===== src/rtl/if_stage_if.sv =====
// Fetch-stage bus: pipeline control inputs, instruction-memory port and IF/ID register outputs.
interface if_stage_if;
  logic        stall;
  logic        flush;
  logic        redirect;
  logic [31:0] redirect_pc;
  logic [31:0] inst_in;
  logic        imem_ready;
  logic [31:0] PC_out;
  logic [31:0] IF_ID_inst;
  logic [31:0] IF_ID_pc;
  logic [31:0] IF_ID_pc_4;
  logic        IF_ID_valid;

  modport master (
    output stall, flush, redirect, redirect_pc, inst_in, imem_ready,
    input  PC_out, IF_ID_inst, IF_ID_pc, IF_ID_pc_4, IF_ID_valid
  );

  modport slave (
    input  stall, flush, redirect, redirect_pc, inst_in, imem_ready,
    output PC_out, IF_ID_inst, IF_ID_pc, IF_ID_pc_4, IF_ID_valid
  );
endinterface


===== src/rtl/if_stage.sv =====
// Instruction fetch stage: PC register, IF/ID pipeline register and a one-entry skid buffer
// that captures a word returned by memory while decode is stalled.
module if_stage #(
  parameter logic [31:0] RESET_PC = 32'h0000_0000,
  parameter logic [31:0] NOP_INST = 32'h0000_0000
) (
  input  logic    clk,
  input  logic    reset,
  if_stage_if.slave bus
);

  typedef enum logic {FETCH, BUFFERED} state_e;

  typedef struct packed {
    logic [31:0] inst;
    logic [31:0] pc;
    logic [31:0] pc_4;
    logic        valid;
  } ifid_t;

  typedef struct packed {
    logic [31:0] inst;
    logic [31:0] pc;
  } skid_t;

  localparam logic [31:0] ALIGN_MASK = 32'hFFFF_FFFC;

  state_e      state_q, state_d;
  logic [31:0] pc_q, pc_d;
  ifid_t       ifid_q, ifid_d;
  skid_t       skid_q, skid_d;

  always_comb begin
    // NOTE: every signal gets a hold default first so no path leaves it unassigned (no latches).
    state_d = state_q;
    pc_d    = pc_q;
    ifid_d  = ifid_q;
    skid_d  = skid_q;

    if (bus.redirect) begin
      pc_d    = bus.redirect_pc & ALIGN_MASK;
      state_d = FETCH;
      skid_d  = '0;
      if (!bus.stall || bus.flush) begin
        ifid_d.valid = 1'b0;
        ifid_d.inst  = NOP_INST;
      end
    end else if (bus.flush) begin
      // A squashed buffered word was never consumed, so fetch restarts at its address.
      if (state_q == BUFFERED) pc_d = skid_q.pc;
      state_d      = FETCH;
      skid_d       = '0;
      ifid_d.valid = 1'b0;
      ifid_d.inst  = NOP_INST;
    end else if (state_q == BUFFERED) begin
      if (!bus.stall) begin
        ifid_d  = ifid_t'{inst: skid_q.inst, pc: skid_q.pc,
                          pc_4: skid_q.pc + 32'd4, valid: 1'b1};
        pc_d    = skid_q.pc + 32'd4;
        state_d = FETCH;
      end
    end else if (bus.imem_ready) begin
      if (bus.stall) begin
        skid_d  = skid_t'{inst: bus.inst_in, pc: pc_q};
        state_d = BUFFERED;
      end else begin
        ifid_d = ifid_t'{inst: bus.inst_in, pc: pc_q, pc_4: pc_q + 32'd4, valid: 1'b1};
        pc_d   = pc_q + 32'd4;
      end
    end else if (!bus.stall) begin
      ifid_d.valid = 1'b0;
      ifid_d.inst  = NOP_INST;
    end
  end

  // NOTE: sequential state uses non-blocking assignments so all flops update from pre-edge values.
  always_ff @(posedge clk) begin
    if (reset) begin
      state_q <= FETCH;
      pc_q    <= RESET_PC & ALIGN_MASK;
      ifid_q  <= ifid_t'{inst: NOP_INST, pc: 32'd0, pc_4: 32'd0, valid: 1'b0};
      // NOTE: the skid entry is reset too; it is never read outside BUFFERED, but a known value keeps sims clean.
      skid_q  <= '0;
    end else begin
      state_q <= state_d;
      pc_q    <= pc_d;
      ifid_q  <= ifid_d;
      skid_q  <= skid_d;
    end
  end

  assign bus.PC_out      = pc_q;
  assign bus.IF_ID_inst  = ifid_q.inst;
  assign bus.IF_ID_pc    = ifid_q.pc;
  assign bus.IF_ID_pc_4  = ifid_q.pc_4;
  assign bus.IF_ID_valid = ifid_q.valid;

endmodule


===== src/flat_wrapper.sv =====
// flat-port wrapper written by rule: the top's interface ports become plain ports
module if_stage_flat 
#(
  parameter logic [31:0] RESET_PC = 32'h0000_0000,
  parameter logic [31:0] NOP_INST = 32'h0000_0000
)
  (clk, reset, bus_stall, bus_flush, bus_redirect, bus_redirect_pc, bus_inst_in, bus_imem_ready, bus_PC_out, bus_IF_ID_inst, bus_IF_ID_pc, bus_IF_ID_pc_4, bus_IF_ID_valid);
  if_stage_if bus_i ();
  input  logic clk;
  input  logic reset;
  input wire logic [$bits(bus_i.stall)-1:0] bus_stall;
  input wire logic [$bits(bus_i.flush)-1:0] bus_flush;
  input wire logic [$bits(bus_i.redirect)-1:0] bus_redirect;
  input wire logic [$bits(bus_i.redirect_pc)-1:0] bus_redirect_pc;
  input wire logic [$bits(bus_i.inst_in)-1:0] bus_inst_in;
  input wire logic [$bits(bus_i.imem_ready)-1:0] bus_imem_ready;
  output wire logic [$bits(bus_i.PC_out)-1:0] bus_PC_out;
  output wire logic [$bits(bus_i.IF_ID_inst)-1:0] bus_IF_ID_inst;
  output wire logic [$bits(bus_i.IF_ID_pc)-1:0] bus_IF_ID_pc;
  output wire logic [$bits(bus_i.IF_ID_pc_4)-1:0] bus_IF_ID_pc_4;
  output wire logic [$bits(bus_i.IF_ID_valid)-1:0] bus_IF_ID_valid;
  assign bus_i.stall = bus_stall;
  assign bus_i.flush = bus_flush;
  assign bus_i.redirect = bus_redirect;
  assign bus_i.redirect_pc = bus_redirect_pc;
  assign bus_i.inst_in = bus_inst_in;
  assign bus_i.imem_ready = bus_imem_ready;
  assign bus_PC_out = bus_i.PC_out;
  assign bus_IF_ID_inst = bus_i.IF_ID_inst;
  assign bus_IF_ID_pc = bus_i.IF_ID_pc;
  assign bus_IF_ID_pc_4 = bus_i.IF_ID_pc_4;
  assign bus_IF_ID_valid = bus_i.IF_ID_valid;
  if_stage #(.RESET_PC(RESET_PC), .NOP_INST(NOP_INST)) u_core (.clk(clk), .reset(reset), .bus(bus_i));
endmodule

===== config.mk =====
export PLATFORM = ihp-sg13g2
export DESIGN_NAME = if_stage_flat
export DESIGN_NICKNAME = d
export VERILOG_FILES = /design/src/rtl/if_stage_if.sv /design/src/rtl/if_stage.sv /design/src/flat_wrapper.sv
export SDC_FILE = /design/constraint.sdc
export NUM_CORES = 1
export LEC_CHECK = 0
export ABC_AREA = 1
export BUFFER_PORTS_ARGS = -buffer_cell sg13g2_buf_2
export CAP_MARGIN = 20
export CORE_MARGIN = 35
export CORE_UTILIZATION = 43
export CTS_BUF_LIST = sg13g2_buf_8 sg13g2_buf_16
export DETAILED_ROUTE_END_ITERATION = 10
export PLACE_DENSITY_LB_ADDON = 0.25
export SLEW_MARGIN = 0
export SYNTH_ARGS = -nofsm -noshare
export SYNTH_HDL_FRONTEND = slang
export SYNTH_SLANG_ARGS = --single-unit

===== constraint.sdc =====
create_clock -name clk -period 2.91 [get_ports clk]
set_input_delay 0.1455 -clock clk [delete_from_list [all_inputs] [get_ports clk]]
set_output_delay 0.1455 -clock clk [all_outputs]
set_load 0.02 [all_outputs]

### Word-level counts from Yosys, hierarchy flattened

Cells that the tools add are included.

* add/sub/neg operators: 2
* eq/ne operators: 10
* mux-type cells: 24
* bitwise logic cells: 3
* reductions and logical operators: 11

Operators with widths (number)
* $mux 32: 12
* $mux 97: 3
* $add 32x3->32 const B: 2
* $mux 64: 1
* $mux 1: 8
* $ne 4x4->1 const B: 2
* $reduce_and 4->1: 2
* $ne 3x1->1 const B: 2
* $ne 3x3->1 const B: 2
* $reduce_and 5->1: 1
* $ne 2x1->1 const B: 2
* $ne 2x2->1 const B: 2
* $not 1->1: 3
* $reduce_and 3->1: 1
* $reduce_bool 3->1: 1
* $reduce_or 3->1: 1
* $reduce_and 2->1: 1
* $reduce_bool 2->1: 1
* $reduce_or 2->1: 1
* $logic_not 1->1: 1
* $logic_or 1x1->1: 1

* register bits: 194
* output and inout bits: 129

### Depth between registers and ports, before layout

Gate-level depths: netlist (run 1).

* word-level depth: 6
* mapped depth: 20
* depth with buffers taken out: 20

### Worst setup path before layout (run 1)

Ideal clock, no wire load.

* kind: reg-to-reg
* from: reg u_core.pc_q[2] (netlist: u_core.bus.PC_out[2])
* to: reg u_core.pc_q[28] (netlist: u_core.bus.PC_out[28])
* arrival: 2336 ps
* data required time: 2788 ps
* path slack: 451 ps
* stages on the path, launching flop included: 17
* clock period less this slack: 2459 ps
* path through: dfrbpq_1 nand3_1 nor3_2 nand4_1 nor3_2 nand4_1 nor3_2 nand4_1 nor3_2 nand4_1 nor3_2 nand2_1 nand2_1 nand3_1 o21ai_1 nand2_1 a21oi_2

* cells in the longest elaborated chain, start to end: 6

RTL lines
* start: declaration: line if_stage.sv:29 `logic [31:0] pc_q, pc_d;`
* start signal: assignment: line if_stage.sv:80 `pc_q <= RESET_PC & ALIGN_MASK;`
* start signal: assignment: line if_stage.sv:86 `pc_q <= pc_d;`
* $add 32x3->32: line if_stage.sv:68 `pc_d = pc_q + 32'd4;`
* $mux 32: line if_stage.sv:63 `if (bus.stall) begin`
* $mux 32: line if_stage.sv:62 `end else if (bus.imem_ready) begin`
* $mux 32: line if_stage.sv:55 `end else if (state_q == BUFFERED) begin`
* $mux 32: line if_stage.sv:48 `end else if (bus.flush) begin`
* $mux 32: line if_stage.sv:40 `if (bus.redirect) begin`

Every way passes these cells. The select of a mux whose other input is x is not followed.
A chain may end at the register's enable or synchronous reset.

### Final worst setup path (run 1)

Same ends and word-level chain as after synthesis.

==> results.ini, run 1 <==
[drt]
drc_errors=0
firstDrtPassIters=4
routed_wirelength_mm=45.9
antenna_left=0
first_iter_violations=462
vias=9438
vias_per_cell=5.59
routedWlPerCell_um=27.2

[sta]
relSlewSlack_pct=72.5
tightest_slew_ps=690
holdWs_ps=36.2
rsz0062_at_grt=no
hold_viol=0
fin_crit_ps=2650
drv_fanout=1
setup_viol=0
timing.final.crit_share_pct=91.0
drv_slew=0
tns_ps=0
finalClockSkew_ps=6.56
fmax_mhz=378

[cells_and_area]
instances_no_fill=1688
n_antenna_cell=0
final_net_count=1760
drive_gt1_share_pct=16.2
area_delta_synth_final_pct=30.3
fill_cells=2277

[global_routing]
top_usage_layer=Metal2
grt_pass1_wl_mm=68.4
grtUsageTotal_pct=7.77
grt_use_metal3_pct=13.2
use_metal4_pct=0.185
grt_start_max_net_pins=17
grt.metal2_usage_pct=18.1
antenna_found_initial=0
grt-ovfl-total=0
grt_pass1_vias=9731

[logic_synthesis]
synth_top_area_share_pct=52.3
synthTopCellsByArea=dfrbpq_1 (52%), a21oi_1 (8.6%), o21ai_1 (8.3%)
synthDistinctLibCells=28
synth_ff_type=dfrbpq_1
synth_top_cells_by_count=dfrbpq_1 (192), a21oi_1 (171), o21ai_1 (165), nand2_1 (126), nor2_1 (114)
ys_seq_area_share_pct=52.3
yosysTopAreaCell=dfrbpq_1
yosysWarnings=1
ys_ff_latch=192
syn_avg_cell_area_um2=15.2
syn_area_mm2=0.0180
synth_most_common_cell=dfrbpq_1
synthCells=1181

[power]
netSwitchingFraction_pct=17.6
comb_power_share_pct=7.3
seqPwrFrac_pct=55.9
p_per_area_mw_per_mm2=284
vdd_drop_max_v=0.00345
power.leakage_uw=1.22
p_sw_uw=1170
clock_power_share_pct=36.8
internal-power_uw=5480
power.total_uw=6650

[place]
place_congestion=0.542
portBuffers=196
hpwl_mm=36.9
place_inst=1595

[clock_network]
cts_buffers=49
cts.clk_slew.worst_paths_ps=30
cts.sinks=192
clock_latency_ps=370
clock_path_buffers=3
cts_tree=built
h-tree-depth=5
cts_root_buf=buf_8

[floorplanning]
dieArea_mm2=0.0754
num_rows=53
start_util_pct=43.9
tap_cells=0
core_area_mm2=0.0410
io_pins=199
die_y_um=275
die_x_um=275

[run]
max-cap-violations=0

[worst_hold_path]
hold_depth=3
min_path_type=in -> reg

[worst_setup_path]
worstSetupStartpointType=flip-flop
worstSetupPathType=reg -> reg
critPathCaptureType=flip-flop
worstPathMaxFanout=5
reg2reg_depth=20
cp_data_required_time_ps=3160
cp.arrival_ps=2890

[status]
status=finished with violations
violations=max-fanout violations

-- worst max-delay path: stages (launching register included) --
cell and delay, ps:
dfrbpq_1 220, nand3_1 100, buf_4 100, nor3_2 130, nand4_1 190, nor3_2 180, nand4_1 140, buf_4 120
nor3_2 120, nand4_1 130, buf_2 110, nor3_2 120, nand4_1 140, buf_4 120, nor3_2 130, nand2_1 100
nand2_1 50, nand3_1 70, o21ai_1 80, nand2_1 100, a21oi_2 70
-- cells in the final DEF (no fill, tap or decap), types with 33 or more instances in the layout --
cell type and n:
buf_2 201, dfrbpq_1 192, tiehi 192, a21oi_1 171, o21ai_1 165, buf_1 131, nand2_1 126, nor2_1 114
inv_1 94, a221oi_1 52, nand3_1 45, nand2b_1 35, dlygate4sd3_1 35, a22oi_1 34, buf_8 33
-- per-layer routing --
layer   vias to the layer above  part of all wire, %  wire [um]
Metal1                     5036                    -          -
Metal2                     4222                   51      23400
Metal3                      180                   46      21300
Metal4                        0                  2.6       1190
Metal5                        -                    0          0
-- path summary, 6_finish.rpt --
kind | start | to | slack, ps
setup / recovery | u_core.bus.PC_out[2] | u_core.bus.PC_out[28] | 260
hold / removal | bus_redirect_pc[29] | u_core.bus.PC_out[29] | 40
setup reg to reg | u_core.bus.PC_out[2] | u_core.bus.PC_out[28] | 260
hold reg to reg | u_core.skid_q[39] | u_core.skid_q[39] | 290
-- what timing repair did --
item,in CTS,in global routing
endpoints found under the setup margin,0,14
resized for setup,0,0
hold buffers,35,0
setup buffers,0,9
endpoints found under the hold margin,35,0
-- final cells by class --
cell class	count	area, um2	share of cell area (%)
flip-flops and latches	192	9410	40.1
multi-input cells	787	7210	30.8
repair buffers	370	3390	14.5
clock buffers	49	1500	6.41
tie cells	192	1390	5.94
inverters	98	544	2.32
-- registers in the layout, indices dropped and copies added, names as in the netlist --
| signal | count |
|---|---|
| u_core.skid_q | 64 |
| u_core.bus.IF_ID_inst | 32 |
| u_core.bus.IF_ID_pc_4 | 32 |
| u_core.bus.PC_out | 32 |
| u_core.bus.IF_ID_pc | 30 |
| u_core.bus.IF_ID_valid | 1 |
| u_core.state_q | 1 |
-- power groups by stage --
stage               logic, uW  clock network (uW)  registers, uW
CTS                       484                2480           3720
finish                    485                2440           3720
detailed placement        452                   0           3750
global placement          447                   0           3750
global route              541                2590           3720
floorplan                 240                   0           3770
-- per-stage QoR --
| stage | area (um2) | setup slack, ps | util, % |
|---|---|---|---|
| after floorplan | 19400 | 451 | - |
| after global placement | 21300 | 170 | 51.9 |
| after detailed placement | 21300 | 38.6 | 51.9 |
| after CTS | 23400 | 32.5 | 57.0 |
| after global routing | 23400 | 43.0 | 57.2 |
| final | 23400 | 262 | 57.2 |
-- cell families (layout without fill, tap and decap cells) --
group / after synthesis / count (layout) / share of synthesized area [%]
buffers and inverters: 201 / 517 / 7.64
and+or+nand+nor: 352 / 352 / 15.9
AOI/OAI and AO/OA: 427 / 427 / 23.5
xor gates and xnor gates: 8 / 8 / 0.645
other: 1 / 192 / 0.0403
DFF: 192 / 192 / 52.3
Note: power is estimated with default switching activity, not from simulation.
==> inputs of run 2 (changes only) <==
CORE_ASPECT_RATIO = 0.75   (was default)
clock period = 3.3 ns   (was 2.91 ns; I/O delays follow)
==> run 2 against run 1 <==
  * The flow still finishes with violations (max-fanout violations)
  * Die area grew 0.40%
  * Critical path depth is the same
  * Design area shrank 0.46%
  * Global-route usage grew 0.11 points
  * Cell count shrank 0.53%
  * Largest power group unchanged
==> results.ini, run 2 (same netlist as run 1, synthesis figures left out) <==
[worst_setup_path]
r2r-end=u_core.bus.PC_out[28]  ; unchanged
r2r_setup_slack_ps=320  ; was 260 ps
r2r-start=u_core.skid_q[3]  ; was u_core.bus.PC_out[2]
critPathCaptureType=flip-flop  ; unchanged
worstSetupPathType=reg -> reg  ; unchanged
cp_data_required_time_ps=3540  ; was 3160 ps
worstSetupStartpointType=flip-flop  ; unchanged
reg2reg_depth=20  ; unchanged
worstPathMaxFanout=5  ; unchanged
cp.arrival_ps=3230  ; was 2890 ps

[clock_network]
cts.clk_slew.worst_paths_ps=30  ; about the same
ctsResizeCount=0  ; unchanged
cts_buffers=49  ; unchanged
h-tree-depth=5  ; unchanged
cts_root_buf=buf_8  ; unchanged
cts_tree=built  ; unchanged
clock_latency_ps=370  ; about the same
cts.sinks=192  ; unchanged
clock_path_buffers=3  ; unchanged

[global_routing]
antenna_found_initial=0  ; unchanged
grt-ovfl-total=0  ; unchanged
grt_pass1_wl_mm=69.8  ; was 68.4 mm
grt_pass1_vias=9862  ; was 9,731
grtUsageTotal_pct=7.88  ; was 7.77%
grt_start_max_net_pins=17  ; unchanged

[cells_and_area]
drive_gt1_share_pct=16.1  ; was 16.2%
layout_common_cells=buf_2 (200), dfrbpq_1 (192), tiehi (192)  ; was buf_2 (201), dfrbpq_1 (192), tiehi (192)
final_net_count=1751  ; was 1,760
largest_reg_flops=64  ; unchanged
instances_no_fill=1679  ; was 1,688
largest-register=u_core.skid_q  ; unchanged
n_antenna_cell=0  ; unchanged
fill_cells=2320  ; was 2,277
final_cell_area_mm2=0.0233  ; was 0.0234 mm2
final_common_cell=buf_2  ; unchanged
area_delta_synth_final_pct=29.7  ; was 30.3%

[worst_hold_path]
whs_endpoint=u_core.skid_q[49]  ; was u_core.bus.PC_out[29]
hold_depth=3  ; unchanged
min_path_type=in -> reg  ; unchanged
hold_start=bus_inst_in[17]  ; was bus_redirect_pc[29]

[place]
dp_slack_ps=281  ; was 38.6 ps
dpl_cell_area_mm2=0.0213  ; about the same
portBuffers=196  ; unchanged
place_congestion=0.537  ; was 0.542
place_inst=1593  ; was 1,595
hpwl_mm=37.2  ; was 36.9 mm

[drt]
routed_wirelength_mm=46.3  ; was 45.9 mm
metal4_wirelength_um=928  ; was 1.19 mm
wl_metal3_mm=21.1  ; was 21.3 mm
vias_per_cell=5.67  ; was 5.59
vias=9526  ; was 9,438
firstDrtPassIters=4  ; unchanged
routedWlPerCell_um=27.6  ; was 27.2 um
first_iter_violations=446  ; was 462
wl_metal2_mm=24.2  ; was 23.4 mm
antenna_left=0  ; unchanged
drc_errors=0  ; unchanged

[sta]
worst_slack_ps=317  ; was 262 ps
drv_slew=0  ; unchanged
fmax_mhz=335  ; was 378 MHz
rsz0062_at_grt=no  ; unchanged
finalClockSkew_ps=5.81  ; was 6.56 ps
holdWs_ps=35.1  ; was 36.2 ps
fin_crit_ps=2980  ; was 2650 ps
drv_fanout=1  ; unchanged
hold_viol=0  ; unchanged
timing.final.crit_share_pct=90.4  ; was 91.0%
relSlewSlack_pct=87.1  ; was 72.5%
tightest_slew_ps=322  ; was 690 ps
tns_ps=0  ; unchanged
setup_viol=0  ; unchanged

[floorplanning]
die_x_um=306  ; was 275 um
dieArea_mm2=0.0757  ; was 0.0754 mm2
io_pins=199  ; unchanged
die_y_um=247  ; was 275 um
tap_cells=0  ; unchanged
core_area_mm2=0.0411  ; was 0.0410 mm2
start_util_pct=43.8  ; was 43.9%
num_rows=46  ; was 53

[run]
max-cap-violations=0  ; unchanged

[status]
status=finished with violations  ; unchanged
violations=max-fanout violations  ; unchanged

[power]
p_per_area_mw_per_mm2=252  ; was 284 mW/mm2
power.leakage_uw=1.22  ; about the same
vdd_drop_max_v=0.00249  ; was 0.00345 V

-- run 2: timing repair --
item,4_1_cts,5_1_grt
hold endpoints to repair,32,0
hold buffers,32,0
endpoints found under the setup margin,0,10
setup buffers,0,5
-- run 2: worst max path at each step --
stage,start,end,slack (ps),cells after the start
global placement,u_core.skid_q[3],u_core.bus.PC_out[28],420,18
global route,u_core.skid_q[2],u_core.bus.PC_out[28],20,20
CTS,u_core.skid_q[3],u_core.bus.PC_out[28],250,18
floorplan,u_core.bus.PC_out[2],u_core.bus.PC_out[28],840,16
detailed placement,u_core.skid_q[3],u_core.bus.PC_out[28],280,18
finish,u_core.skid_q[3],u_core.bus.PC_out[28],320,20
-- run 2: layer usage --
layer | up-vias | global-route usage (%) | share of wire [%]
Metal1 | 5018 | - | -
Metal2 | 4343 | 18.9 | 52
Metal3 | 163 | 13.2 | 46
Metal4 | 2 | 0.0166 | 2.0
Metal5 | - | 0 | 0.035
-- run 2: through the flow --
step / power (uW) / utilization, %
finish: 5870 / 56.8
global placement: 3700 / 51.8
CTS: 5900 / 56.7
floorplan: 3540 / -
global route: 6060 / 56.8
detailed placement: 3710 / 51.8
-- run 2: report_power, final --
| group | total, uW | internal (uW) | switching (uW) |
|---|---|---|---|
| clock | 2170 | 1440 | 729 |
| combinational | 427 | 151 | 277 |
| sequential | 3280 | 3240 | 37.4 |
| total | 5870 | 4830 | 1040 |
-- run 2: area by class of cell --
type	count	area, um2	share of cell area, %
Tie cell	192	1390	5.97
Multi-Input combinational cell	787	7210	30.9
Sequential cell	192	9410	40.3
Timing Repair Buffer	361	3280	14.1
Inverter	98	544	2.33
Clock buffer	49	1500	6.44
-- run 2: critical path, stage by stage, from the launching register on --
cell and delay, ps:
dfrbpq_1 220, nand2_1 130, nor2_2 120, nand2_2 90
nor2_2 100, nand4_1 210, nor3_2 190, nand4_1 170
buf_4 120, nor3_2 150, nand4_1 140, buf_2 110
nor3_2 150, nand4_1 260, nor3_2 160, nand2_1 120
nand2_1 50, nand2_1 50, o21ai_1 140, nand2_1 90
a21oi_2 70
==> inputs of run 3 (changes only) <==
PLACE_DENSITY = 0.62   (was default)
PLACE_DENSITY_LB_ADDON = default   (was 0.25)
==> run 3 against run 2 <==
  * The flow still finishes with violations (max-fanout violations)
  * Sequential power is essentially flat
  * Global-route usage down 0.13 points
  * Sequential cell count unchanged
  * Clock power about the same
  * Worst hold slack worse by 11 ps
  * Clock skew fell by 0.53 ps
  * Critical path depth stayed put
  * Setup slack improved by 22 ps
==> results.ini, run 3 (same netlist as run 1, synthesis figures left out) <==
[status]
status=finished with violations  ; unchanged
violations=max-fanout violations  ; unchanged

[power]
vdd_drop_max_v=0.00438  ; was 0.00249 V
power.leakage_uw=1.22  ; about the same
p_per_area_mw_per_mm2=252  ; about the same

[worst_setup_path]
worstSetupPathType=reg -> reg  ; unchanged
cpLargestDelayFamily=simple AND/OR/NAND/NOR gates  ; unchanged
cpPeakStageDelay_ps=240  ; was 260 ps
cp.arrival_ps=3210  ; was 3230 ps
path_cells=nand2_1 -> nor2_2 -> nand2_2 -> nor2_2 -> nand4_1 -> nor3_2 -> nand4_1 -> buf_4 -> nor3_2 -> nand4_1 -> buf_2 -> nor3_2 -> nand4_1 -> nor3_2 -> nand2_1 -> nand2_1 -> nand2_1 -> o21ai_1 -> nand2_1 -> a21oi_2  ; unchanged
r2r_setup_slack_ps=340  ; was 320 ps
slowest_stage=nand4_1  ; unchanged
cp_data_required_time_ps=3550  ; was 3540 ps
r2r-end=u_core.bus.PC_out[28]  ; unchanged
cpMostUsedCell=nand2_1  ; unchanged
worstPathBufferInverterCount=2  ; unchanged
worstPathMaxFanout=5  ; unchanged
worstSetupStartpointType=flip-flop  ; unchanged
reg2reg_depth=20  ; unchanged
r2r-start=u_core.skid_q[3]  ; unchanged
critPathCaptureType=flip-flop  ; unchanged

[floorplanning]
dieArea_mm2=0.0757  ; unchanged
die_x_um=306  ; unchanged
die_y_um=247  ; unchanged
num_rows=46  ; unchanged
start_util_pct=43.8  ; unchanged
io_pins=199  ; unchanged
core_area_mm2=0.0411  ; unchanged
tap_cells=0  ; unchanged

[drt]
drc_errors=0  ; unchanged
vias_per_cell=5.60  ; was 5.67
firstDrtPassIters=4  ; unchanged
vias=9357  ; was 9,526
first_iter_violations=443  ; was 446
antenna_left=0  ; unchanged
routedWlPerCell_um=27.2  ; was 27.6 um
routed_wirelength_mm=45.5  ; was 46.3 mm

[clock_network]
h-tree-depth=5  ; unchanged
cts_root_buf=buf_8  ; unchanged
cts_tree=built  ; unchanged
cts_buffers=49  ; unchanged
cts.clk_slew.worst_paths_ps=30  ; about the same
cts.sinks=192  ; unchanged
clock_path_buffers=3  ; unchanged
ctsResizeCount=0  ; unchanged
clock_latency_ps=370  ; about the same

[sta]
tightest_slew_ps=664  ; was 322 ps
worst_slack_ps=340  ; was 317 ps
tns_ps=0  ; unchanged
drv_slew=0  ; unchanged
timing.final.crit_share_pct=89.7  ; was 90.4%
finalClockSkew_ps=5.28  ; was 5.81 ps
holdWs_ps=23.7  ; was 35.1 ps
drv_fanout=1  ; unchanged
relSlewSlack_pct=73.5  ; was 87.1%
fin_crit_ps=2960  ; was 2980 ps
setup_viol=0  ; unchanged
hold_viol=0  ; unchanged
fmax_mhz=338  ; was 335 MHz

[cells_and_area]
final_cell_area_mm2=0.0233  ; about the same
drive_gt1_share_pct=16.2  ; was 16.1%
final_net_count=1744  ; was 1,751
largest-register=u_core.skid_q  ; unchanged
instances_no_fill=1672  ; was 1,679
final_common_cell=buf_2  ; unchanged
n_antenna_cell=0  ; unchanged
multi_input_area_mm2=0.00721  ; unchanged
seqCellArea_mm2=0.00941  ; unchanged
fill_cells=2348  ; was 2,320
layout_common_cells=buf_2 (200), dfrbpq_1 (192), tiehi (192)  ; unchanged
area_delta_synth_final_pct=29.2  ; was 29.7%
largest_reg_flops=64  ; unchanged

[global_routing]
grt-ovfl-total=0  ; unchanged
grt_start_max_net_pins=17  ; unchanged
grt_pass1_wl_mm=68.8  ; was 69.8 mm
antenna_found_initial=0  ; unchanged
grtUsageTotal_pct=7.75  ; was 7.88%
grt_pass1_vias=9773  ; was 9,862

[place]
place_congestion=0.523  ; was 0.537
hpwl_mm=37.0  ; was 37.2 mm
dpl_cell_area_mm2=0.0212  ; was 0.0213 mm2
dp_slack_ps=292  ; was 281 ps
portBuffers=196  ; unchanged
place_inst=1590  ; was 1,593

[run]
max-cap-violations=0  ; unchanged

[worst_hold_path]
min_path_type=in -> reg  ; unchanged
hold_start=bus_inst_in[30]  ; was bus_inst_in[17]
hold_depth=3  ; unchanged
whs_endpoint=u_core.skid_q[62]  ; was u_core.skid_q[49]

[run 3: changes by cell type in the layout (fill, tap and decap cells not counted)]
cell           previous run  this run
buf_1                   128       125
dlygate4sd3_1            32        28
[run 3: tightest hold or removal path, stage by stage]
cell and delay (ps):
buf_2 60, o21ai_1 90, a21oi_1 30
[run 3: worst max-delay path by stage]
stage / startpoint / end / cells after the start
floorplan: u_core.bus.PC_out[2] / u_core.bus.PC_out[28] / 16
global placement: u_core.skid_q[3] / u_core.bus.PC_out[28] / 18
detailed placement: u_core.skid_q[3] / u_core.bus.PC_out[28] / 18
CTS: u_core.skid_q[3] / u_core.bus.PC_out[28] / 18
global route: u_core.skid_q[3] / u_core.bus.PC_out[28] / 20
finish: u_core.skid_q[3] / u_core.bus.PC_out[28] / 20
[run 3: per-layer routing]
layer | track usage [%] | wire length (um) | up-vias
Metal5 | 0 | 0 | -
Metal3 | 13.4 | 21600 | 130
Metal4 | 0 | 838 | 0
Metal1 | - | - | 5008
Metal2 | 18.0 | 23100 | 4219
[run 3: area by class of cell]
| cell class | instances | area share (%) |
|---|---|---|
| multi-input combinational | 787 | 31.0 |
| sequential | 192 | 40.4 |
| inverter | 98 | 2.34 |
| clock buffer | 49 | 6.47 |
| timing repair buffer | 354 | 13.7 |
| tie | 192 | 5.99 |
[run 3: power by group]
group          switching (uW)  total [uW]  internal [uW]
Combinational             272         421            148
Sequential               37.7        3280           3240
Clock                     723        2160           1440
[run 3: metrics by stage]
stage          power, uW  util (%)
6_report            5860      56.6
5_1_grt             6060      56.6
4_1_cts             5910      56.5
3_5_place_dp        3700      51.7
3_3_place_gp        3700      51.7
2_1_floorplan       3540         -
[run 3: timing repair]
action / in CTS / in global routing
hold buffers: 28 / 0
endpoints found under the setup margin: 0 / 10
hold endpoints to repair: 28 / 0
setup buffers: 0 / 5
